## config.mk

```make
export PLATFORM = asap7
export DESIGN_NAME = multicycle_control_unit
export DESIGN_NICKNAME = d
export VERILOG_FILES = /design/src/rtl/ctrl_pkg.sv /design/src/rtl/cond_eval.sv /design/src/rtl/multicycle_control_unit.sv
export SDC_FILE = /design/constraint.sdc
export NUM_CORES = 1
export LEC_CHECK = 0
export ABC_CLOCK_PERIOD_IN_PS = 1010
export BUFFER_PORTS_ARGS = -buffer_cell BUFx3_ASAP7_75t_R
export CORE_MARGIN = 0.75
export CORE_UTILIZATION = 30
export CORNER = WC
export CTS_BUF_LIST = BUFx8_ASAP7_75t_R
export CTS_CLUSTER_SIZE = 28
export DETAILED_ROUTE_END_ITERATION = 6
export RECOVER_POWER = 50
export SETUP_SLACK_MARGIN = 20.0
export SLEW_MARGIN = 20
export SYNTH_ARGS = -nofsm -noshare
export SYNTH_HDL_FRONTEND = slang
export SYNTH_SLANG_ARGS = --single-unit
export TNS_END_PERCENT = 10
```

## constraint.sdc

```tcl
# times in ps, capacitances in fF
create_clock -name clk -period 1010 [get_ports clk]
set_input_delay 101 -clock clk [delete_from_list [all_inputs] [get_ports clk]]
set_output_delay 101 -clock clk [all_outputs]
set_load 3 [all_outputs]
```

## src/rtl/ctrl_pkg.sv

```systemverilog
// ---------------------------------------------------------------------------
// ctrl_pkg
// Shared definitions for the multi-cycle Pac-ARM control unit:
//   - FSM state encoding
//   - instruction-class, condition-code, write-data-source and ALU opcodes
//   - is_wait(): states that hold a memory request open and count toward
//     the memory timeout
// ---------------------------------------------------------------------------
package ctrl_pkg;

  typedef enum logic [3:0] {
    ST_FETCH    = 4'd0,
    ST_DECODE   = 4'd1,
    ST_EXEC_DP  = 4'd2,
    ST_MEM_ADDR = 4'd3,
    ST_MEM_RD   = 4'd4,
    ST_MEM_WR   = 4'd5,
    ST_WB       = 4'd6,
    ST_BRANCH   = 4'd7,
    ST_FAULT    = 4'd8
  } state_e;

  // Instruction class (operation field)
  localparam logic [1:0] CLS_DP  = 2'b00;
  localparam logic [1:0] CLS_MEM = 2'b01;
  localparam logic [1:0] CLS_BR  = 2'b10;
  localparam logic [1:0] CLS_RSV = 2'b11;

  // ARM condition codes
  localparam logic [3:0] COND_EQ = 4'b0000;
  localparam logic [3:0] COND_NE = 4'b0001;
  localparam logic [3:0] COND_CS = 4'b0010;
  localparam logic [3:0] COND_CC = 4'b0011;
  localparam logic [3:0] COND_MI = 4'b0100;
  localparam logic [3:0] COND_PL = 4'b0101;
  localparam logic [3:0] COND_VS = 4'b0110;
  localparam logic [3:0] COND_VC = 4'b0111;
  localparam logic [3:0] COND_HI = 4'b1000;
  localparam logic [3:0] COND_LS = 4'b1001;
  localparam logic [3:0] COND_GE = 4'b1010;
  localparam logic [3:0] COND_LT = 4'b1011;
  localparam logic [3:0] COND_GT = 4'b1100;
  localparam logic [3:0] COND_LE = 4'b1101;
  localparam logic [3:0] COND_AL = 4'b1110;
  localparam logic [3:0] COND_NV = 4'b1111;

  // Register-file write-data source (selDiWr)
  localparam logic [1:0] DIWR_ALU  = 2'b00;
  localparam logic [1:0] DIWR_OPB  = 2'b01;
  localparam logic [1:0] DIWR_MEM  = 2'b10;
  localparam logic [1:0] DIWR_LINK = 2'b11;

  // ALU opcodes with special handling in the control unit
  localparam logic [3:0] ALU_ADD = 4'b0100;
  localparam logic [3:0] ALU_SUB = 4'b0010;
  localparam logic [3:0] ALU_CMP = 4'b1010;
  localparam logic [3:0] ALU_MOV = 4'b1101;

  function automatic logic is_wait(input state_e s);
    return (s == ST_FETCH) || (s == ST_MEM_RD) || (s == ST_MEM_WR);
  endfunction

endpackage

```

## src/rtl/cond_eval.sv

```systemverilog
// ---------------------------------------------------------------------------
// cond_eval
// Combinational ARM condition evaluator.
// Ports:
//   cond_i  [3:0]  condition field of the instruction
//   nzcv_i  [3:0]  flags {N, Z, C, V}
//   pass_o         1 when the instruction should execute
// ---------------------------------------------------------------------------
module cond_eval
  import ctrl_pkg::*;
(
  input  logic [3:0] cond_i,
  input  logic [3:0] nzcv_i,
  output logic       pass_o
);

  logic n, z, c, v;
  assign {n, z, c, v} = nzcv_i;

  always_comb begin
    pass_o = 1'b0;
    case (cond_i)
      COND_EQ: pass_o = z;
      COND_NE: pass_o = ~z;
      COND_CS: pass_o = c;
      COND_CC: pass_o = ~c;
      COND_MI: pass_o = n;
      COND_PL: pass_o = ~n;
      COND_VS: pass_o = v;
      COND_VC: pass_o = ~v;
      COND_HI: pass_o = c & ~z;
      COND_LS: pass_o = ~c | z;
      COND_GE: pass_o = (n == v);
      COND_LT: pass_o = (n != v);
      COND_GT: pass_o = ~z & (n == v);
      COND_LE: pass_o = z | (n != v);
      COND_AL: pass_o = 1'b1;
      COND_NV: pass_o = 1'b0;
      default: pass_o = 1'b0;
    endcase
  end

endmodule

```

## src/rtl/multicycle_control_unit.sv

```systemverilog
// ---------------------------------------------------------------------------
// multicycle_control_unit
// Multi-cycle Pac-ARM control FSM: FETCH -> DECODE -> EXEC_DP / MEM_ADDR /
// BRANCH -> (MEM_RD / MEM_WR) -> WB, with an internal NZCV register,
// memory-ack timeout and a sticky FAULT state left only by reset.
// Ports:
//   clk, rst_n            clock (rising edge), async active-low reset
//   opcodes_i   [5:0]     IR bits [25:20] = {I, opcode[3:0], S/L}
//   operation_i [1:0]     class: 00 DP, 01 load/store, 10 branch, 11 reserved
//   condicion_i [3:0]     condition field
//   aluFlags_i  [3:0]     NZCV from ALU, sampled at end of EXEC_DP
//   memAck_i              memory access done (1-cycle pulse)
//   memReq_o, memWrEn_o, selMemAddr_o    shared memory port control
//   irWrEn_o, pcWrEn_o, selPC_o          IR / PC update
//   regWrEn_o, selAddB_o, selAddWr_o, selDiWr_o [1:0]  register file
//   opALU_o [OPALU_W-1:0], cin_o, selOperaB_o          ALU control
//   flags_o [3:0]         registered NZCV
//   fault_o               sticky fault
// ---------------------------------------------------------------------------
module multicycle_control_unit
  import ctrl_pkg::*;
#(
  parameter int OPALU_W = 4,
  parameter int TIMEOUT = 15,
  parameter int CNT_W   = 4
) (
  input  logic               clk,
  input  logic               rst_n,
  input  logic [5:0]         opcodes_i,
  input  logic [1:0]         operation_i,
  input  logic [3:0]         condicion_i,
  input  logic [3:0]         aluFlags_i,
  input  logic               memAck_i,
  output logic               memReq_o,
  output logic               memWrEn_o,
  output logic               irWrEn_o,
  output logic               pcWrEn_o,
  output logic               selPC_o,
  output logic               regWrEn_o,
  output logic               selAddB_o,
  output logic               selAddWr_o,
  output logic [OPALU_W-1:0] opALU_o,
  output logic               cin_o,
  output logic [1:0]         selDiWr_o,
  output logic               selOperaB_o,
  output logic               selMemAddr_o,
  output logic [3:0]         flags_o,
  output logic               fault_o
);

  state_e             state_q, state_d;
  logic [CNT_W-1:0]   cnt_q, cnt_d;
  logic [3:0]         flags_q, flags_d;

  logic               mem_req_q, mem_req_d;
  logic               mem_wr_q, mem_wr_d;
  logic               sel_mem_addr_q, sel_mem_addr_d;
  logic               pc_wr_q, pc_wr_d;
  logic               sel_pc_q, sel_pc_d;
  logic               reg_wr_q, reg_wr_d;
  logic               sel_add_b_q, sel_add_b_d;
  logic               sel_add_wr_q, sel_add_wr_d;
  logic [OPALU_W-1:0] op_alu_q, op_alu_d;
  logic               cin_q, cin_d;
  logic [1:0]         sel_di_wr_q, sel_di_wr_d;
  logic               sel_opera_b_q, sel_opera_b_d;
  logic               fault_q, fault_d;

  logic cond_pass;
  logic timeout_hit;
  logic fetch_ack;

  cond_eval u_cond_eval (
    .cond_i (condicion_i),
    .nzcv_i (flags_q),
    .pass_o (cond_pass)
  );

  // Last permitted ack-less cycle of a wait state.
  assign timeout_hit = (cnt_q == CNT_W'(TIMEOUT - 1));

  // The IR must capture the word in the same cycle the memory returns it,
  // so the fetch strobes are the only outputs that follow memAck directly.
  assign fetch_ack = (state_q == ST_FETCH) && memAck_i;

  // Next state, wait counter and flags
  always_comb begin
    state_d = state_q;
    flags_d = flags_q;
    case (state_q)
      ST_FETCH: begin
        if (memAck_i)         state_d = ST_DECODE;
        else if (timeout_hit) state_d = ST_FAULT;
      end
      ST_DECODE: begin
        if (!cond_pass) begin
          state_d = ST_FETCH;
        end else begin
          case (operation_i)
            CLS_DP:  state_d = ST_EXEC_DP;
            CLS_MEM: state_d = ST_MEM_ADDR;
            CLS_BR:  state_d = ST_BRANCH;
            CLS_RSV: state_d = ST_FAULT;
            default: state_d = ST_FAULT;
          endcase
        end
      end
      ST_EXEC_DP: begin
        if (opcodes_i[0] || (op_alu_q == OPALU_W'(ALU_CMP))) flags_d = aluFlags_i;
        state_d = (op_alu_q == OPALU_W'(ALU_CMP)) ? ST_FETCH : ST_WB;
      end
      ST_MEM_ADDR: state_d = opcodes_i[0] ? ST_MEM_RD : ST_MEM_WR;
      ST_MEM_RD: begin
        if (memAck_i)         state_d = ST_WB;
        else if (timeout_hit) state_d = ST_FAULT;
      end
      ST_MEM_WR: begin
        if (memAck_i)         state_d = ST_FETCH;
        else if (timeout_hit) state_d = ST_FAULT;
      end
      ST_WB:     state_d = ST_FETCH;
      ST_BRANCH: state_d = ST_FETCH;
      ST_FAULT:  state_d = ST_FAULT;
      default:   state_d = ST_FAULT;
    endcase

    // Counter restarts on every state change, so each wait state entry
    // begins at zero; it only advances while a wait state is stalled.
    if (state_d != state_q)    cnt_d = '0;
    else if (is_wait(state_q)) cnt_d = cnt_q + 1'b1;
    else                       cnt_d = cnt_q;
  end

  // Registered outputs decoded from the state being entered
  always_comb begin
    mem_req_d      = 1'b0;
    mem_wr_d       = 1'b0;
    sel_mem_addr_d = 1'b0;
    pc_wr_d        = 1'b0;
    sel_pc_d       = 1'b0;
    reg_wr_d       = 1'b0;
    sel_add_b_d    = 1'b0;
    sel_add_wr_d   = 1'b0;
    op_alu_d       = '0;
    sel_di_wr_d    = DIWR_ALU;
    sel_opera_b_d  = 1'b0;
    fault_d        = 1'b0;
    case (state_d)
      ST_FETCH: mem_req_d = 1'b1;
      ST_EXEC_DP: begin
        op_alu_d      = OPALU_W'(opcodes_i[4:1]);
        sel_opera_b_d = opcodes_i[5];
      end
      ST_MEM_ADDR: begin
        sel_add_b_d   = 1'b1;
        op_alu_d      = opcodes_i[3] ? OPALU_W'(ALU_ADD) : OPALU_W'(ALU_SUB);
        sel_opera_b_d = ~opcodes_i[5];
      end
      ST_MEM_RD, ST_MEM_WR: begin
        // The ALU keeps producing the data address for the whole access.
        mem_req_d      = 1'b1;
        sel_mem_addr_d = 1'b1;
        mem_wr_d       = (state_d == ST_MEM_WR);
        op_alu_d       = op_alu_q;
        sel_opera_b_d  = sel_opera_b_q;
        sel_add_b_d    = sel_add_b_q;
      end
      ST_WB: begin
        reg_wr_d      = 1'b1;
        op_alu_d      = op_alu_q;
        sel_opera_b_d = sel_opera_b_q;
        sel_add_b_d   = sel_add_b_q;
        if (state_q == ST_MEM_RD)                  sel_di_wr_d = DIWR_MEM;
        else if (op_alu_q == OPALU_W'(ALU_MOV))    sel_di_wr_d = DIWR_OPB;
        else                                       sel_di_wr_d = DIWR_ALU;
      end
      ST_BRANCH: begin
        pc_wr_d  = 1'b1;
        sel_pc_d = 1'b1;
        if (!opcodes_i[4]) begin
          reg_wr_d     = 1'b1;
          sel_add_wr_d = 1'b1;
          sel_di_wr_d  = DIWR_LINK;
        end
      end
      ST_FAULT: fault_d = 1'b1;
      default: ;
    endcase
    cin_d = (op_alu_d == OPALU_W'(ALU_SUB));
  end

  always_ff @(posedge clk or negedge rst_n) begin
    if (!rst_n) begin
      state_q        <= ST_FETCH;
      cnt_q          <= '0;
      flags_q        <= 4'b0000;
      mem_req_q      <= 1'b0;
      mem_wr_q       <= 1'b0;
      sel_mem_addr_q <= 1'b0;
      pc_wr_q        <= 1'b0;
      sel_pc_q       <= 1'b0;
      reg_wr_q       <= 1'b0;
      sel_add_b_q    <= 1'b0;
      sel_add_wr_q   <= 1'b0;
      op_alu_q       <= '0;
      cin_q          <= 1'b0;
      sel_di_wr_q    <= 2'b00;
      sel_opera_b_q  <= 1'b0;
      fault_q        <= 1'b0;
    end else begin
      state_q        <= state_d;
      cnt_q          <= cnt_d;
      flags_q        <= flags_d;
      mem_req_q      <= mem_req_d;
      mem_wr_q       <= mem_wr_d;
      sel_mem_addr_q <= sel_mem_addr_d;
      pc_wr_q        <= pc_wr_d;
      sel_pc_q       <= sel_pc_d;
      reg_wr_q       <= reg_wr_d;
      sel_add_b_q    <= sel_add_b_d;
      sel_add_wr_q   <= sel_add_wr_d;
      op_alu_q       <= op_alu_d;
      cin_q          <= cin_d;
      sel_di_wr_q    <= sel_di_wr_d;
      sel_opera_b_q  <= sel_opera_b_d;
      fault_q        <= fault_d;
    end
  end

  assign memReq_o     = mem_req_q;
  assign memWrEn_o    = mem_wr_q;
  assign selMemAddr_o = sel_mem_addr_q;
  assign irWrEn_o     = fetch_ack;
  assign pcWrEn_o     = pc_wr_q | fetch_ack;
  assign selPC_o      = sel_pc_q;
  assign regWrEn_o    = reg_wr_q;
  assign selAddB_o    = sel_add_b_q;
  assign selAddWr_o   = sel_add_wr_q;
  assign opALU_o      = op_alu_q;
  assign cin_o        = cin_q;
  assign selDiWr_o    = sel_di_wr_q;
  assign selOperaB_o  = sel_opera_b_q;
  assign flags_o      = flags_q;
  assign fault_o      = fault_q;

endmodule

```

## asap7_excerpts/config.mk

```make
# Excerpt of asap7/config.mk
# The design's config.mk overrides what is set with ?=.
export DONT_USE_CELLS          = *x1p*_ASAP7* *xp*_ASAP7*
export DONT_USE_CELLS          += SDF* ICG*
export PLACE_DENSITY ?= 0.60
export MIN_ROUTING_LAYER       ?= M2
export MIN_CLK_ROUTING_LAYER   ?= M4
export MAX_ROUTING_LAYER       ?= M7
```

## asap7_excerpts/tech.lef

```lef
# Excerpt of asap7/lef/asap7_tech_1x_201209.lef
LAYER M2
  TYPE ROUTING ;
  DIRECTION HORIZONTAL ;
  WIDTH 0.018 ;
  PITCH 0.045 0.036 ;
END M2
LAYER M3
  TYPE ROUTING ;
  DIRECTION VERTICAL ;
  PITCH 0.036 ;
  WIDTH 0.018 ;
END M3
LAYER M4
  TYPE ROUTING ;
  DIRECTION HORIZONTAL ;
  PITCH 0.048 ;
  WIDTH 0.024 ;
END M4
LAYER M5
  TYPE ROUTING ;
  DIRECTION VERTICAL ;
  PITCH 0.048 ;
  WIDTH 0.024 ;
END M5
LAYER M6
  TYPE ROUTING ;
  DIRECTION HORIZONTAL ;
  PITCH 0.064 ;
  WIDTH 0.032 ;
END M6
LAYER M7
  TYPE ROUTING ;
  DIRECTION VERTICAL ;
  PITCH 0.064 ;
  WIDTH 0.032 ;
  TYPE ROUTING ;
  DIRECTION VERTICAL ;
END M7
# Excerpt of asap7/lef/asap7sc7p5t_28_R_1x_220121a.lef
SITE asap7sc7p5t
  CLASS CORE ;
  SIZE 0.054 BY 0.270 ;
END asap7sc7p5t
```

## asap7_excerpts/setRC.tcl

```tcl
# Excerpt of asap7/setRC.tcl
# kohm/um and fF/um, for estimates until the routed wires are extracted.
set_layer_rc -layer M2 -resistance 4.62311E-02 -capacitance 1.84542E-01
set_layer_rc -layer M3 -resistance 3.63251E-02 -capacitance 1.53955E-01
set_layer_rc -layer M4 -resistance 2.03083E-02 -capacitance 1.89434E-01
set_layer_rc -layer M5 -resistance 1.93005E-02 -capacitance 1.71593E-01
set_layer_rc -layer M6 -resistance 1.18619E-02 -capacitance 1.76146E-01
set_layer_rc -layer M7 -resistance 1.25311E-02 -capacitance 1.47030E-01
set_wire_rc -signal -resistance 3.23151E-02 -capacitance 1.73323E-01
set_wire_rc -clock -resistance 5.13971E-02 -capacitance 1.44549E-01
```

## asap7_excerpts/cells.lib

```liberty
/* Parts of the Liberty data used for synthesis and timing (excerpt, values as in the source).
   Cells: for some kinds of gate, the type with the most instances after synthesis (run 1). Some
   cells of the worst setup path after synthesis (run 1) are included. Some of that path's arcs have
   their delay table, in full. All files have the units and conditions of the first. Everything else
   is left out. */
/* asap7/lib/NLDM/asap7sc7p5t_INVBUF_RVT_SS_nldm_220122.lib.gz */
library (asap7sc7p5t_INVBUF_RVT_SS_nldm_211120) {
  delay_model : table_lookup;
  capacitive_load_unit (1,ff);
  leakage_power_unit : "1pW";
  time_unit : "1ps";
  voltage_unit : "1V";
  nom_temperature : 100;
  nom_voltage : 0.63;
  operating_conditions (PVT_0P63V_100C) {
    process : 1;
    temperature : 100;
    voltage : 0.63;
  }
  lu_table_template (delay_template_7x7_x1) {
    variable_1 : input_net_transition;
    variable_2 : total_output_net_capacitance;
  }
  cell (BUFx6f_ASAP7_75t_R) {
    area : 0.1458;
    pin (Y) {
      direction : output;
      function : "A";
      timing () {
        related_pin : "A";
        timing_sense : positive_unate;
        timing_type : combinational;
        cell_fall (delay_template_7x7_x1) {
          index_1 ("5, 10, 20, 40, 80, 160, 320");
          index_2 ("2.88, 5.76, 11.52, 23.04, 46.08, 92.16, 184.32");
          values ( \
            "23.4347, 26.8166, 32.4494, 42.4492, 61.4884, 99.0754, 174.014", \
            "25.3251, 28.6431, 34.2268, 44.2316, 63.2571, 100.827, 175.808", \
            "28.8082, 32.1925, 37.8381, 47.8333, 66.8814, 104.484, 179.415", \
            "35.6888, 39.0962, 44.7122, 54.6717, 73.7153, 111.175, 186.126", \
            "45.8207, 49.4843, 55.4354, 65.6246, 84.6795, 122.125, 197.015", \
            "59.1864, 63.2342, 69.599, 80.1976, 99.4632, 136.81, 211.456", \
            "76.2117, 80.7925, 87.8708, 99.0524, 118.571, 156.154, 230.7" \
          );
        }
      }
    }
    pin (A) {
      direction : input;
      capacitance : 1.11924;
    }
  }
  cell (INVx1_ASAP7_75t_R) {
    area : 0.04374;
    leakage_power () {
      value : 707.158;
    }
    pin (Y) {
      direction : output;
      function : "!A";
    }
    pin (A) {
      direction : input;
      capacitance : 0.578766;
    }
  }
}
/* asap7/lib/NLDM/asap7sc7p5t_OA_RVT_SS_nldm_211120.lib.gz */
library (asap7sc7p5t_OA_RVT_SS_nldm_211120) {
  lu_table_template (delay_template_7x7_x1) {
    variable_1 : input_net_transition;
    variable_2 : total_output_net_capacitance;
  }
  cell (OA211x2_ASAP7_75t_R) {
    area : 0.11664;
    pin (Y) {
      direction : output;
      function : "(A1 * B * C) + (A2 * B * C)";
      timing () {
        related_pin : "A2";
        timing_sense : positive_unate;
        timing_type : combinational;
        cell_rise (delay_template_7x7_x1) {
          index_1 ("5, 10, 20, 40, 80, 160, 320");
          index_2 ("1.44, 2.88, 5.76, 11.52, 23.04, 46.08, 92.16");
          values ( \
            "37.2844, 43.7591, 54.6589, 74.1348, 111.435, 185.298, 332.682", \
            "38.6386, 45.1171, 56.013, 75.4973, 112.799, 186.667, 334.032", \
            "41.541, 48.0157, 58.9054, 78.4, 115.705, 189.584, 336.954", \
            "47.8231, 54.2805, 65.1626, 84.6515, 121.968, 195.848, 343.224", \
            "58.3375, 64.9339, 75.8598, 95.3524, 132.721, 206.547, 353.871", \
            "72.3161, 79.0523, 90.2397, 109.89, 147.56, 221.516, 368.843", \
            "91.0032, 98.3797, 109.835, 129.669, 167.146, 241.379, 388.786" \
          );
        }
      }
    }
    pin (A1) {
      direction : input;
      capacitance : 0.452518;
    }
    pin (A2) {
      direction : input;
      capacitance : 0.481403;
    }
    pin (B) {
      direction : input;
      capacitance : 0.364942;
    }
    pin (C) {
      direction : input;
      capacitance : 0.375156;
    }
  }
}
/* asap7/lib/NLDM/asap7sc7p5t_SEQ_RVT_SS_nldm_220123.lib */
library (asap7sc7p5t_SEQ_RVT_SS_nldm_220123) {
  cell (DFFASRHQNx1_ASAP7_75t_R) {
    area : 0.37908;
    leakage_power () {
      value : 4004.39;
    }
    pin (QN) {
      direction : output;
      function : "IQN";
    }
    pin (CLK) {
      direction : input;
      capacitance : 0.433982;
    }
    pin (D) {
      direction : input;
      capacitance : 0.527811;
    }
    pin (RESETN) {
      direction : input;
      capacitance : 0.704025;
    }
    pin (SETN) {
      direction : input;
      capacitance : 1.02641;
    }
    ff (IQN,IQNN) {
      clear : "!SETN";
      clocked_on : "CLK";
      next_state : "!D";
      preset : "!RESETN";
    }
  }
}
/* asap7/lib/NLDM/asap7sc7p5t_SIMPLE_RVT_SS_nldm_211120.lib.gz */
library (asap7sc7p5t_SIMPLE_RVT_SS_nldm_211120) {
  cell (NAND2x1_ASAP7_75t_R) {
    area : 0.08748;
    leakage_power () {
      value : 1019.9;
    }
    pin (Y) {
      direction : output;
      function : "(!A) + (!B)";
    }
    pin (A) {
      direction : input;
      capacitance : 0.924899;
    }
    pin (B) {
      direction : input;
      capacitance : 0.924444;
    }
  }
}
```

Use of the excerpt's cells after synthesis (run 1)
{ "synth_cell_usage": {"columns": ["cell_type", "n", "total_area_um2"], "rows": [
  ["INVx1", 40, 1.750],
  ["DFFASRHQNx1", 27, 10.235],
  ["NAND2x1", 22, 1.925],
  ["OA211x2", 5, 0.583],
  ["BUFx6f", 2, 0.292],
  ["types not in the excerpt (29)", 90, 9.273],
  ["total", 186, 24.057]
]} }

Worst setup path after synthesis (run 1), arc by arc
OpenSTA, ideal clock, no wires.
{ "synth_path_start": {"kind": "reg-to-reg", "launch_clock_arrival_ps": 0.0} }
{ "synth_path_arcs": {"columns": ["cell_type", "pins", "edge_in_out", "input_transition_ps", "load_fF", "cell_delay_ps"], "rows": [
  ["DFFASRHQNx1", "CLK->QN", "rise->fall", 0.0, 3.87, 109.1],
  ["XNOR2x1", "A->Y", "fall->fall", 69.4, 1.61, 48.2],
  ["AND5x1", "E->Y", "fall->fall", 33.3, 0.43, 43.0],
  ["OR5x1", "C->Y", "fall->fall", 11.6, 0.45, 65.9],
  ["AO221x1", "B2->Y", "fall->fall", 23.1, 0.97, 48.3],
  ["OA21x2", "A1->Y", "fall->fall", 21.7, 1.12, 39.1],
  ["BUFx6f", "A->Y", "fall->fall", 16.3, 6.17, 31.3],
  ["AOI211x1", "A2->Y", "fall->rise", 17.7, 0.48, 20.4],
  ["OA211x2", "A2->Y", "rise->rise", 31.9, 1.95, 47.6],
  ["AND3x2", "C->Y", "rise->rise", 26.1, 0.53, 41.8]
]} }
{ "synth_capture": {"arrival_ps": 494.7, "required_ps": 975.0, "slack_ps": 480.3} }

==> impl_results.md, run 1 <==
- CTS buffer count: 3
- Io pins: 41
- Crit path arrival time: a little under 600 ps
- Drt total wl: 444 um
- Fin crit period: around 550 ps
- CTS Sinks: 27
- Worst Hold Class: primary input to register
- Yosys reg bits: 27
- Pre-CTS setup slack: ~460 ps
- Final Skew: roughly 3.7 ps
- Yosys warns: 1
- Period utilization: 0.5447
- Syn avg cell area: about 0.13 um^2
- Global-route wire length before repair: 754 um
- WP data required: between 1000 and 1500 ps
- Dominant synthesized flop cell: DFFASRHQNx1
- Vias in the first global route: between 1,500 and 2,000
- Syn Inst Count: around 190
- Max_slew headroom: 0.4391
- Post-Synthesis Cell Area: between 20 and 25 um^2
- DRC Markers: 0
- Maxcap violations: 0
- Total track usage: 0.05210
- Sequential fraction of the synthesis area: 0.4255
- Area contributors post-synth: DFFASRHQNx1 (43%), NAND2x1 (8.0%), INVx1 (7.3%), OA21x2 (3.4%), AND4x1 (3.0%)
- Final core utilization: 0.3938
- Diode count: 0
- Vias: roughly 1,800
- # rows: 32
- Setup TNS: 0 ps
- PortBufs: 40
- Pwr dens: around 1200 mW/mm^2
- Gp weighted congestion: between 0.5 and 0.6
- Non-Filler Instances: around 310
- Slowest cell on crit path: DFFASRHQNx1
- Fraction of layout cells with a size suffix above 1: 0.3253
- Clock Tree Buf Depth: 2
- Clock root buffer: BUFx8
- Fmax: ~1800 MHz
- Max Slew Vio Count: 0
- Worst Slack Setup Final: 459.9 ps
- Wire per inst: approximately 1.4 um
- DR iter-0 viols: 57
- Largest stage delay, worst path: approximately 120 ps
- Final setup viols: 0
- Critical path capture point type: register
- Final hold violations: 0
- P_leak: between 300 and 400 nW
- Critical path type: register to register
- Total gr overflow: 0
- Crit path buf inv count: 0
- Crit start category: register
- Postcts setup bufs: 0
- Status: complete, no violations
- Post-synth ARST share: 1.000
- Cts repair resizes: 0
- CP top delay family: compound AO/OA/AOI/OAI gates
- Die X: about 10 um
- Antenna-violating nets left: 0
- Top cell type by total area after synthesis: DFFASRHQNx1
- Worst vdd ir: about 0.54 mV
- Top post-synthesis cells by count: INVx1 (40), DFFASRHQNx1 (27), NAND2x1 (22)
- DRT Pass-1 Iters: 2
- TritonCTS clock tree: done
- Post-synthesis cell type count: 34
- Count leader, synth: INVx1
- Total chip power: around 0.035 mW
- Core Box Area: just under 80 um^2
- Initial Utilization: 0.3125
- Vias per inst: between 5 and 6
- Clock transition at path regs: roughly 27 ps
- Hold-fix buffers, CTS: 0
- Die Footprint: 109.3 um^2
- DPL Wire Length: 355.3 um
- Post-synth top area share: 0.4255
- Crit-path cells: XNOR2x1 > AND5x1 > OR5x1 > AO221x1 > OA21x2 > OAI22x1 > OA211x2 > AND3x2
- RSZ-0062 raised after global routing: no
- Pin count of the biggest net entering global routing: 28
- Max FO, Critical Path: 10
- Clk Latency, worst-skew pair: about 66 ps
- Post-layout net count: 269
- # placed instances: around 310
- H-tree levels: 1
- Filler Cells Inserted: 426
- Worst Max-Slew Pin Slew: 179.5 ps
- Die Y: around 10 um
- Area Growth Syn to Fin: 26.00%
==> through the flow <==
stage          hold slack (ps)  cell area [um^2]
4_1_cts                  47.73             30.49
3_5_place_dp             103.5             29.90
2_1_floorplan            72.75             25.19
5_1_grt                  47.38             30.31
6_report                 47.20             30.31
3_3_place_gp             104.5             29.90
==> placed cells by master (no fill, tap or decap), drive strengths merged, types with 3 or more instances in the layout <==
master     synthesis  layout
OA21               8       8
NAND2             22      22
AND4               8       8
INV               42      43
AND3               8       8
BUF                7      43
OAI21              3       3
NOR2               5       5
AOI21              4       4
OR2                5       5
AO21               5       5
XOR2               3       3
OR3                7       7
DFFASRHQN         27      27
TIEHI              1      27
OA211              5       5
AND2               8       8
==> kinds of logic after synthesis <==
logic type | after synthesis | share of synthesized area
xor gates and xnor gates | 5 | 0.03394
other | 1 | 0.001818
DFF | 27 | 0.4255
AOI/OAI and AO/OA | 34 | 0.1636
buffers and inverters | 49 | 0.1048
and+or+nand+nor | 70 | 0.2703
==> state kept, by name, summed over array words and instances, names as in the netlist <==
register / flops
opALU_o: 4
memWrEn_o: 1
selPC_o: 1
cin_o: 1
flags_o: 4
selAddB_o: 1
fault_o: 1
selDiWr_o: 2
cnt_q: 4
selMemAddr_o: 1
selOperaB_o: 1
memReq_o: 1
regWrEn_o: 1
selAddWr_o: 1
state_q: 3
==> worst reg2reg max path: stages (launching register included) <==
cell and delay (ps):
DFFASRHQNx1 123, XNOR2x1 53, AND5x1 46, OR5x1 68, AO221x1 51, OA21x2 59
OAI22x1 30, OA211x2 51, AND3x2 43
==> final timing paths <==
check | from | to | slack (ps) | cells after the start
worst max-delay path | flags_o[3]$_DFFE_PN0P_ | cnt_q[1]$_DFFE_PN0P_ | 460 | 8
min in group asynchronous | rst_n | selAddWr_o$_DFF_PN0_ | 65 | 1
worst max register to register | flags_o[3]$_DFFE_PN0P_ | cnt_q[1]$_DFFE_PN0P_ | 460 | 8
worst min register to register | selAddB_o$_DFFE_PN0N_ | selAddB_o$_DFFE_PN0N_ | 102 | 2
max in group asynchronous | rst_n | flags_o[0]$_DFFE_PN0P_ | 907 | 1
worst min-delay path | opcodes_i[0] | memWrEn_o$_DFF_PN0_ | 47 | 2
==> routing by layer <==
layer | track usage | wire length (um) | vias up | part of all wire
M1 | - | - | 704 | -
M2 | 0.1123 | 184 | 974 | 0.41
M3 | 0.1051 | 210 | 96 | 0.47
M4 | 0.02242 | 36 | 25 | 0.081
M5 | 0.01417 | 13 | 0 | 0.029
M6 | 0 | 0 | 0 | 0
M7 | 0 | 0 | - | 0
==> cell type report <==
cell class,count,area [um^2],share of cell area
Multi-Input combinational cell,109,11.26,0.3713
Clock inverter,1,0.05832,0.001924
Inverter,42,1.866,0.06157
Clock buffer,3,0.5249,0.01732
Tap cell,64,1.866,0.06157
Timing Repair Buffer,40,3.324,0.1097
Sequential cell,27,10.24,0.3377
Tie cell,27,1.181,0.03896
==> where the power goes <==
| group | internal, mW | total [mW] | switching [mW] |
|---|---|---|---|
| Clock | 0.00815 | 0.0157 | 0.00752 |
| Combinational | 0.00191 | 0.00471 | 0.00252 |
| Sequential | 0.0148 | 0.0148 | 0 |
No activity file was read; power rests on OpenSTA's default activity.
==> run 2, diff against run 1 <==
ABC_CLOCK_PERIOD_IN_PS = 560   (was 1010)
clock period = 560 ps   (was 1010 ps; I/O delays follow)
==> run 2 against run 1 <==
  * Count of clock-buffer cells in the layout is the same
  * Largest cell class unchanged
  * Utilization grew 0.32 points
  * Routed wire length grew 5.0%
  * Clock skew shrank 0.55 ps
==> impl_results.md, run 2 (synthesized netlist as in run 1, its figures left out) <==
- Status: complete, no violations
- CTS buffer count: 3 (unchanged)
- PortBufs: 40 (unchanged)
- Final core utilization: 0.3970 (+0.003220)
- Multi-input gate area: 11.26 um^2 (unchanged)
- Gp weighted congestion: 0.5458 (-1.4%)
- M4 Use GR: 0.02205 (-0.0003675)
- Initial Utilization: 0.3125 (unchanged)
- Setup TNS: 0 ps (unchanged)
- H-tree levels: 1 (unchanged)
- GR Util M3: 0.1088 (+0.003702)
- Pre-CTS setup slack: 44.41 ps (-414.1 ps)
- Vias: 1,765 (-1.9%)
- Die Footprint: 109.3 um^2 (unchanged)
- RSZ-0062 raised after global routing: no
- Non-Filler Instances: 316 (+0.96%)
- DRT Pass-1 Iters: 3 (+1)
- Grt M2 use: 0.1185 (+0.006269)
- Drt total wl: 466 um (+5.0%)
- M2 wire length: 184 um (unchanged)
- Worst vdd ir: 0.9585 mV (+76%)
- Max_slew headroom: 0.4328 (-0.006362)
- Most frequent cells in the layout: INVx1 (40), BUFx3 (28), DFFASRHQNx1 (27), TIEHIx1 (27), NAND2x1 (22)
- Total track usage: 0.05446 (+0.002362)
- Post-Layout Inst Area: 30.56 um^2 (+0.82%)
- Fraction of layout cells with a size suffix above 1: 0.3333 (+0.008032)
- Min Hold Slack: 0.9558 ps (-46.24 ps)
- Critical path capture point type: register
- Total chip power: 0.06454 mW (+83%)
- TritonCTS clock tree: done
- Post-layout net count: 272 (+1.1%)
- M4 routed WL: 38 um (+5.6%)
- Pin count of the biggest net entering global routing: 28 (unchanged)
- Filler Cells Inserted: 420 (-1.4%)
- Crit-path cells: XNOR2x1 > AND5x1 > OR5x1 > AO221x1 > OA21x2 > OAI22x1 > OA211x2 > AND3x2
- Pwr dens: 2112 mW/mm^2 (+82%)
- Fmax: 1927 MHz (+6.0%)
- Max FO, Critical Path: 10 (unchanged)
- Die X: 10.45 um (unchanged)
- Worst Hold Class: primary input to register
- Hold_sp: opcodes_i[0]
- WHS Endpoint: memWrEn_o$_DFF_PN0_
- Clock Tree Buf Depth: 2 (unchanged)
- CTS Sinks: 27 (unchanged)
- Clock root buffer: BUFx8
- Storage element area: 10.24 um^2 (unchanged)
- Crit path arrival time: 558 ps (-31 ps)
- Gr busiest metal: M2
- Hold depth: 2 (unchanged)
- # rows: 32 (unchanged)
- Wire per inst: 1.475 um (+4.0%)
- Io pins: 41 (unchanged)
- Total gr overflow: 0 (unchanged)
- # placed instances: 312 (+0.97%)
- Post-DP Area: 30.12 um^2 (+0.73%)
- Worst r2r src: flags_o[3]$_DFFE_PN0P_
- Postcts setup bufs: 0 (unchanged)
- Fin crit period: 518.8 ps (-31.27 ps)
- Max Slew Vio Count: 0 (unchanged)
- Slowest cell on crit path: DFFASRHQNx1
- Final setup viols: 0 (unchanged)
- M3 wire len: 224 um (+6.7%)
- Vias per inst: 5.585 (-2.8%)
- Hold-fix buffers, CTS: 0 (unchanged)
- Worst Slack Setup Final: 41.15 ps (-418.7 ps)
- Core Box Area: 76.98 um^2 (unchanged)
- Cts repair resizes: 0 (unchanged)
- Largest stage delay, worst path: 104 ps (-19 ps)
- Flop2flop setup slack: 41 ps (-419 ps)
- Crit start category: register
- Antenna-violating nets left: 0 (unchanged)
- Vias in the first global route: 1,721 (+0.29%)
- Maxcap violations: 0 (unchanged)
- Global-route wire length before repair: 779 um (+3.3%)
- P_leak: 354.9 nW (+1.9%)
- DPL Wire Length: 369 um (+3.9%)
- Area Growth Syn to Fin: 27.03%
- Final Skew: 3.098 ps (-0.5548 ps)
- Period utilization: 0.9265 (+0.3818)
- Worst Max-Slew Pin Slew: 181.5 ps (+2.036 ps)
- Diode count: 0 (unchanged)
- Die Y: 10.45 um (unchanged)
- DR iter-0 viols: 31 (-46%)
- RR Endpoint: cnt_q[1]$_DFFE_PN0P_
- FF-to-FF path depth: 8 (unchanged)
- Clk Latency, worst-skew pair: 66 ps (about the same)
- Commonest non-fill, non-tap cell in the layout: INVx1
- Clock transition at path regs: 29 ps (+2 ps)
- Critical path type: register to register
- DRC Markers: 0 (unchanged)
- Final hold violations: 0 (unchanged)
- WP data required: 599 ps (-449 ps)
-- run 2: power breakdown --
group	total [mW]	switching [mW]	internal [mW]
clock	0.0296	0.0145	0.0151
combinational	0.00831	0.00458	0.00344
sequential	0.0267	0	0.0266
-- run 2: layer usage --
layer / part of all wire / up-vias
M1: - / 711
M2: 0.39 / 952
M3: 0.48 / 81
M4: 0.082 / 21
M5: 0.039 / 0
M6: 0 / 0
M7: 0 / -
-- run 2: critical path: cells and delay by family (launching register included) --
kind | cells | cell delay [ps]
xor+xnor | 1 | 46
compound gates | 4 | 187
simple gates | 3 | 154
flops | 1 | 104
-- run 2: cell type report --
| type | count | share of cell area |
|---|---|---|
| Clock buffer | 3 | 0.01718 |
| Clock inverter | 1 | 0.002863 |
| Inverter | 42 | 0.06107 |
| Multi-Input combinational cell | 109 | 0.3683 |
| Sequential cell | 27 | 0.3349 |
| Tap cell | 64 | 0.06107 |
| Tie cell | 27 | 0.03865 |
| Timing Repair Buffer | 43 | 0.1159 |
-- run 2: how the worst max path moves through the flow --
stage                                 from                   end  slack, ps  cells after the start
floorplan           flags_o[3]$_DFFE_PN0P_  cnt_q[2]$_DFFE_PN0P_         30                      9
global placement    flags_o[3]$_DFFE_PN0P_  cnt_q[2]$_DFFE_PN0P_         52                      8
detailed placement  flags_o[0]$_DFFE_PN0P_  cnt_q[1]$_DFFE_PN0P_         44                      8
CTS                 flags_o[0]$_DFFE_PN0P_  cnt_q[1]$_DFFE_PN0P_         43                      8
global route        flags_o[0]$_DFFE_PN0P_  cnt_q[1]$_DFFE_PN0P_         27                      8
finish              flags_o[3]$_DFFE_PN0P_  cnt_q[1]$_DFFE_PN0P_         41                      8
==> run 3, diff against run 2 <==
ABC_AREA = 1   (was default)
==> run 3 against run 2 <==
  * Maximum frequency decreased by 1.1%
  * Critical endpoint is now cin_o$_DFF_PN0_
  * Count of clock-buffer cells in the layout unchanged
  * Non-clock buffer count increased by 8
  * Setup slack got worse by 5.9 ps
  * First-iteration DRC count decreased by 6.5%
  * Die area increased by 18%
  * Largest power group unchanged
  * Synthesized cell count increased by 22%
  * Sequential cell count unchanged
  * Global-route usage decreased by 0.33 points
  * Utilization decreased by 1.5 points
==> impl_results.md, run 3 <==
- Post-DP Area: 35.47 um^2 (+18%)
- Post-layout net count: 324 (+19%)
- Initial Utilization: 0.3043 (-0.008162)
- Die X: 11.34 um (+8.5%)
- Vias in the first global route: 1,795 (+4.3%)
- Worst vdd ir: 0.7777 mV (-19%)
- Core Box Area: 95.53 um^2 (+24%)
- Vias: 2,011 (+14%)
- Post-synth ARST share: 1.000 (unchanged)
- Pwr dens: 1806 mW/mm^2 (-14%)
- Worst Max-Slew Pin Slew: 181.4 ps (-0.06874 ps)
- Antenna-violating nets left: 0 (unchanged)
- DRC Markers: 0 (unchanged)
- Critical path capture point type: register
- Hold-fix buffers, CTS: 0 (unchanged)
- Final setup viols: 0 (unchanged)
- Setup TNS: 0 ps (unchanged)
- Pin count of the biggest net entering global routing: 28 (unchanged)
- CTS buffer count: 3 (unchanged)
- Largest stage delay, worst path: 134 ps (+30 ps)
- Max Slew Vio Count: 0 (unchanged)
- Clk Latency, worst-skew pair: 66 ps (about the same)
- Clock Tree Buf Depth: 2 (unchanged)
- Period utilization: 0.9371 (+0.01055)
- Max_slew headroom: 0.4330 (about the same)
- Fmax: 1906 MHz (-1.1%)
- Top post-synthesis cells by count: INVx1 (42), NAND2x1 (33), DFFASRHQNx1 (27)
- Io pins: 41 (unchanged)
- Slowest cell on crit path: DFFASRHQNx1
- Post-Synthesis Cell Area: 29.07 um^2 (+21%)
- Fin crit period: 524.8 ps (+5.908 ps)
- Crit path arrival time: 565 ps (+6 ps)
- Total gr overflow: 0 (unchanged)
- DR iter-0 viols: 29 (-6.5%)
- Yosys reg bits: 27 (unchanged)
- CTS Sinks: 27 (unchanged)
- Total track usage: 0.05112 (-0.003345)
- Die Y: 11.34 um (+8.5%)
- Post-Layout Inst Area: 36.52 um^2 (+20%)
- Area contributors post-synth: DFFASRHQNx1 (35%), NAND2x1 (9.9%), INVx1 (6.3%), NOR2x1 (5.1%), AOI21x1 (4.8%)
- Post-synth top area share: 0.3521 (-0.07340)
- TritonCTS clock tree: done
- Crit-path cells: XNOR2x1 > NOR2x1 > OAI21x1 > NAND2x1 > NOR2x1 > NAND2x2 > AOI21x1 > NAND2x1 > NOR2x2 > AOI21x1 > NAND2x1 > NOR2x2
- Syn Inst Count: 227 (+22%)
- Post-synthesis cell type count: 30 (-12%)
- Clock transition at path regs: 26 ps (-3 ps)
- WP data required: 600 ps (about the same)
- Fraction of layout cells with a size suffix above 1: 0.3191 (-0.01425)
- Most frequent cells in the layout: INVx1 (43), NAND2x1 (33), BUFx3 (28)
- Clock root buffer: BUFx8
- Gp weighted congestion: 0.5482 (+0.44%)
- Filler Cells Inserted: 511 (+22%)
- Sequential fraction of the synthesis area: 0.3521 (-0.07340)
- P_leak: 438.7 nW (+24%)
- Critical path type: register to register
- Min Hold Slack: 13.47 ps (+12.52 ps)
- Count leader, synth: INVx1
- Top cell type by total area after synthesis: DFFASRHQNx1
- Final hold violations: 0 (unchanged)
- Vias per inst: 5.348 (-4.2%)
- Dominant synthesized flop cell: DFFASRHQNx1
- Area Growth Syn to Fin: 25.62%
- # rows: 36 (+13%)
- H-tree levels: 1 (unchanged)
- Crit start category: register
- Status: complete, no violations
- Syn avg cell area: 0.1281 um^2 (-0.98%)
- Max FO, Critical Path: 6 (-4)
- Yosys warns: 1 (unchanged)
- DPL Wire Length: 438.2 um (+19%)
- Drt total wl: 523 um (+12%)
- DRT Pass-1 Iters: 2 (-1)
- Wire per inst: 1.391 um (-5.7%)
- Final Skew: 3.576 ps (+0.4777 ps)
- CP dominant cell by count: NAND2x1
- Maxcap violations: 0 (unchanged)
- Die Footprint: 128.7 um^2 (+18%)
- RSZ-0062 raised after global routing: yes
- Commonest non-fill, non-tap cell in the layout: INVx1
- PortBufs: 40 (unchanged)
- Diode count: 0 (unchanged)
- Worst Hold Class: primary input to register
- Global-route wire length before repair: 835 um (+7.2%)
## run 3: metrics by stage
stage          cells  power (mW)    util  worst slack, ps
3_5_place_dp     364     0.03814  0.3713            23.50
5_1_grt          376     0.06833  0.3823            18.34
2_1_floorplan    253     0.03411       -            37.38
3_3_place_gp     364     0.03822  0.3713            32.77
4_1_cts          368     0.06605  0.3773            23.68
6_report         376     0.06595  0.3823            35.25
## run 3: routing by layer
layer / wire length [um] / track usage / vias to the layer above
M5: 11 / 0.01201 / 0
M1: - / - / 827
M3: 255 / 0.1002 / 84
M2: 216 / 0.1213 / 1081
M4: 39 / 0.01543 / 19
M7: 0 / 0 / -
M6: 0 / 0 / 0
## run 3: cell families (layout without fill, tap and decap cells)
kind of cell | after synthesis | count (layout) | synth area share
AND/OR/NAND/NOR | 98 | 98 | 0.3536
buffers and inverters | 55 | 106 | 0.1013
other | 1 | 27 | 0.001505
flip-flops | 27 | 27 | 0.3521
XOR/XNOR | 6 | 6 | 0.03360
AO/OA/AOI/OAI | 40 | 40 | 0.1580
## run 3: final timing paths
| kind | depth (start not counted) | slack (ps) | startpoint | endpoint |
|---|---|---|---|---|
| hold / removal | 2 | 13 | opcodes_i[4] | selAddWr_o$_DFF_PN0_ |
| max in group asynchronous | 1 | 500 | rst_n | flags_o[3]$_DFFE_PN0P_ |
| setup reg to reg | 12 | 35 | flags_o[3]$_DFFE_PN0P_ | cin_o$_DFF_PN0_ |
| hold reg to reg | 2 | 104 | selAddB_o$_DFFE_PN0N_ | selAddB_o$_DFFE_PN0N_ |
| min in group asynchronous | 1 | 19 | rst_n | cnt_q[1]$_DFFE_PN0P_ |
| setup / recovery | 12 | 35 | flags_o[3]$_DFFE_PN0P_ | cin_o$_DFF_PN0_ |
## run 3: timing repair
action / CTS / global route
gates resized for setup: 0 / 0
endpoints found under the setup margin: 0 / 3
setup buffers: 0 / 8
## run 3: final cells by class
cell class              instances  area [um^2]  share of cell area
flip-flops and latches         27        10.24              0.2802
multi-input cells             144        15.85              0.4339
repair buffers                 51        4.199              0.1150
clock inverters                 1      0.04374            0.001198
well taps                      72        2.100             0.05749
inverters                      51        2.391             0.06547
clock buffers                   3       0.5249             0.01437
tie cells                      27        1.181             0.03234
## run 3: power by group
part / switching [mW] / internal [mW] / total (mW)
Sequential: 0 / 0.0266 / 0.0267
Clock: 0.0137 / 0.0146 / 0.0283
Combinational: 0.00684 / 0.00372 / 0.0109
Total: 0.0206 / 0.0450 / 0.0660
## run 3: critical path: cells and delay by family (launching register included)
family | cells | cell delay (ps)
xor+xnor | 1 | 61
simple gates | 8 | 223
flops | 1 | 134
compound gates | 3 | 78
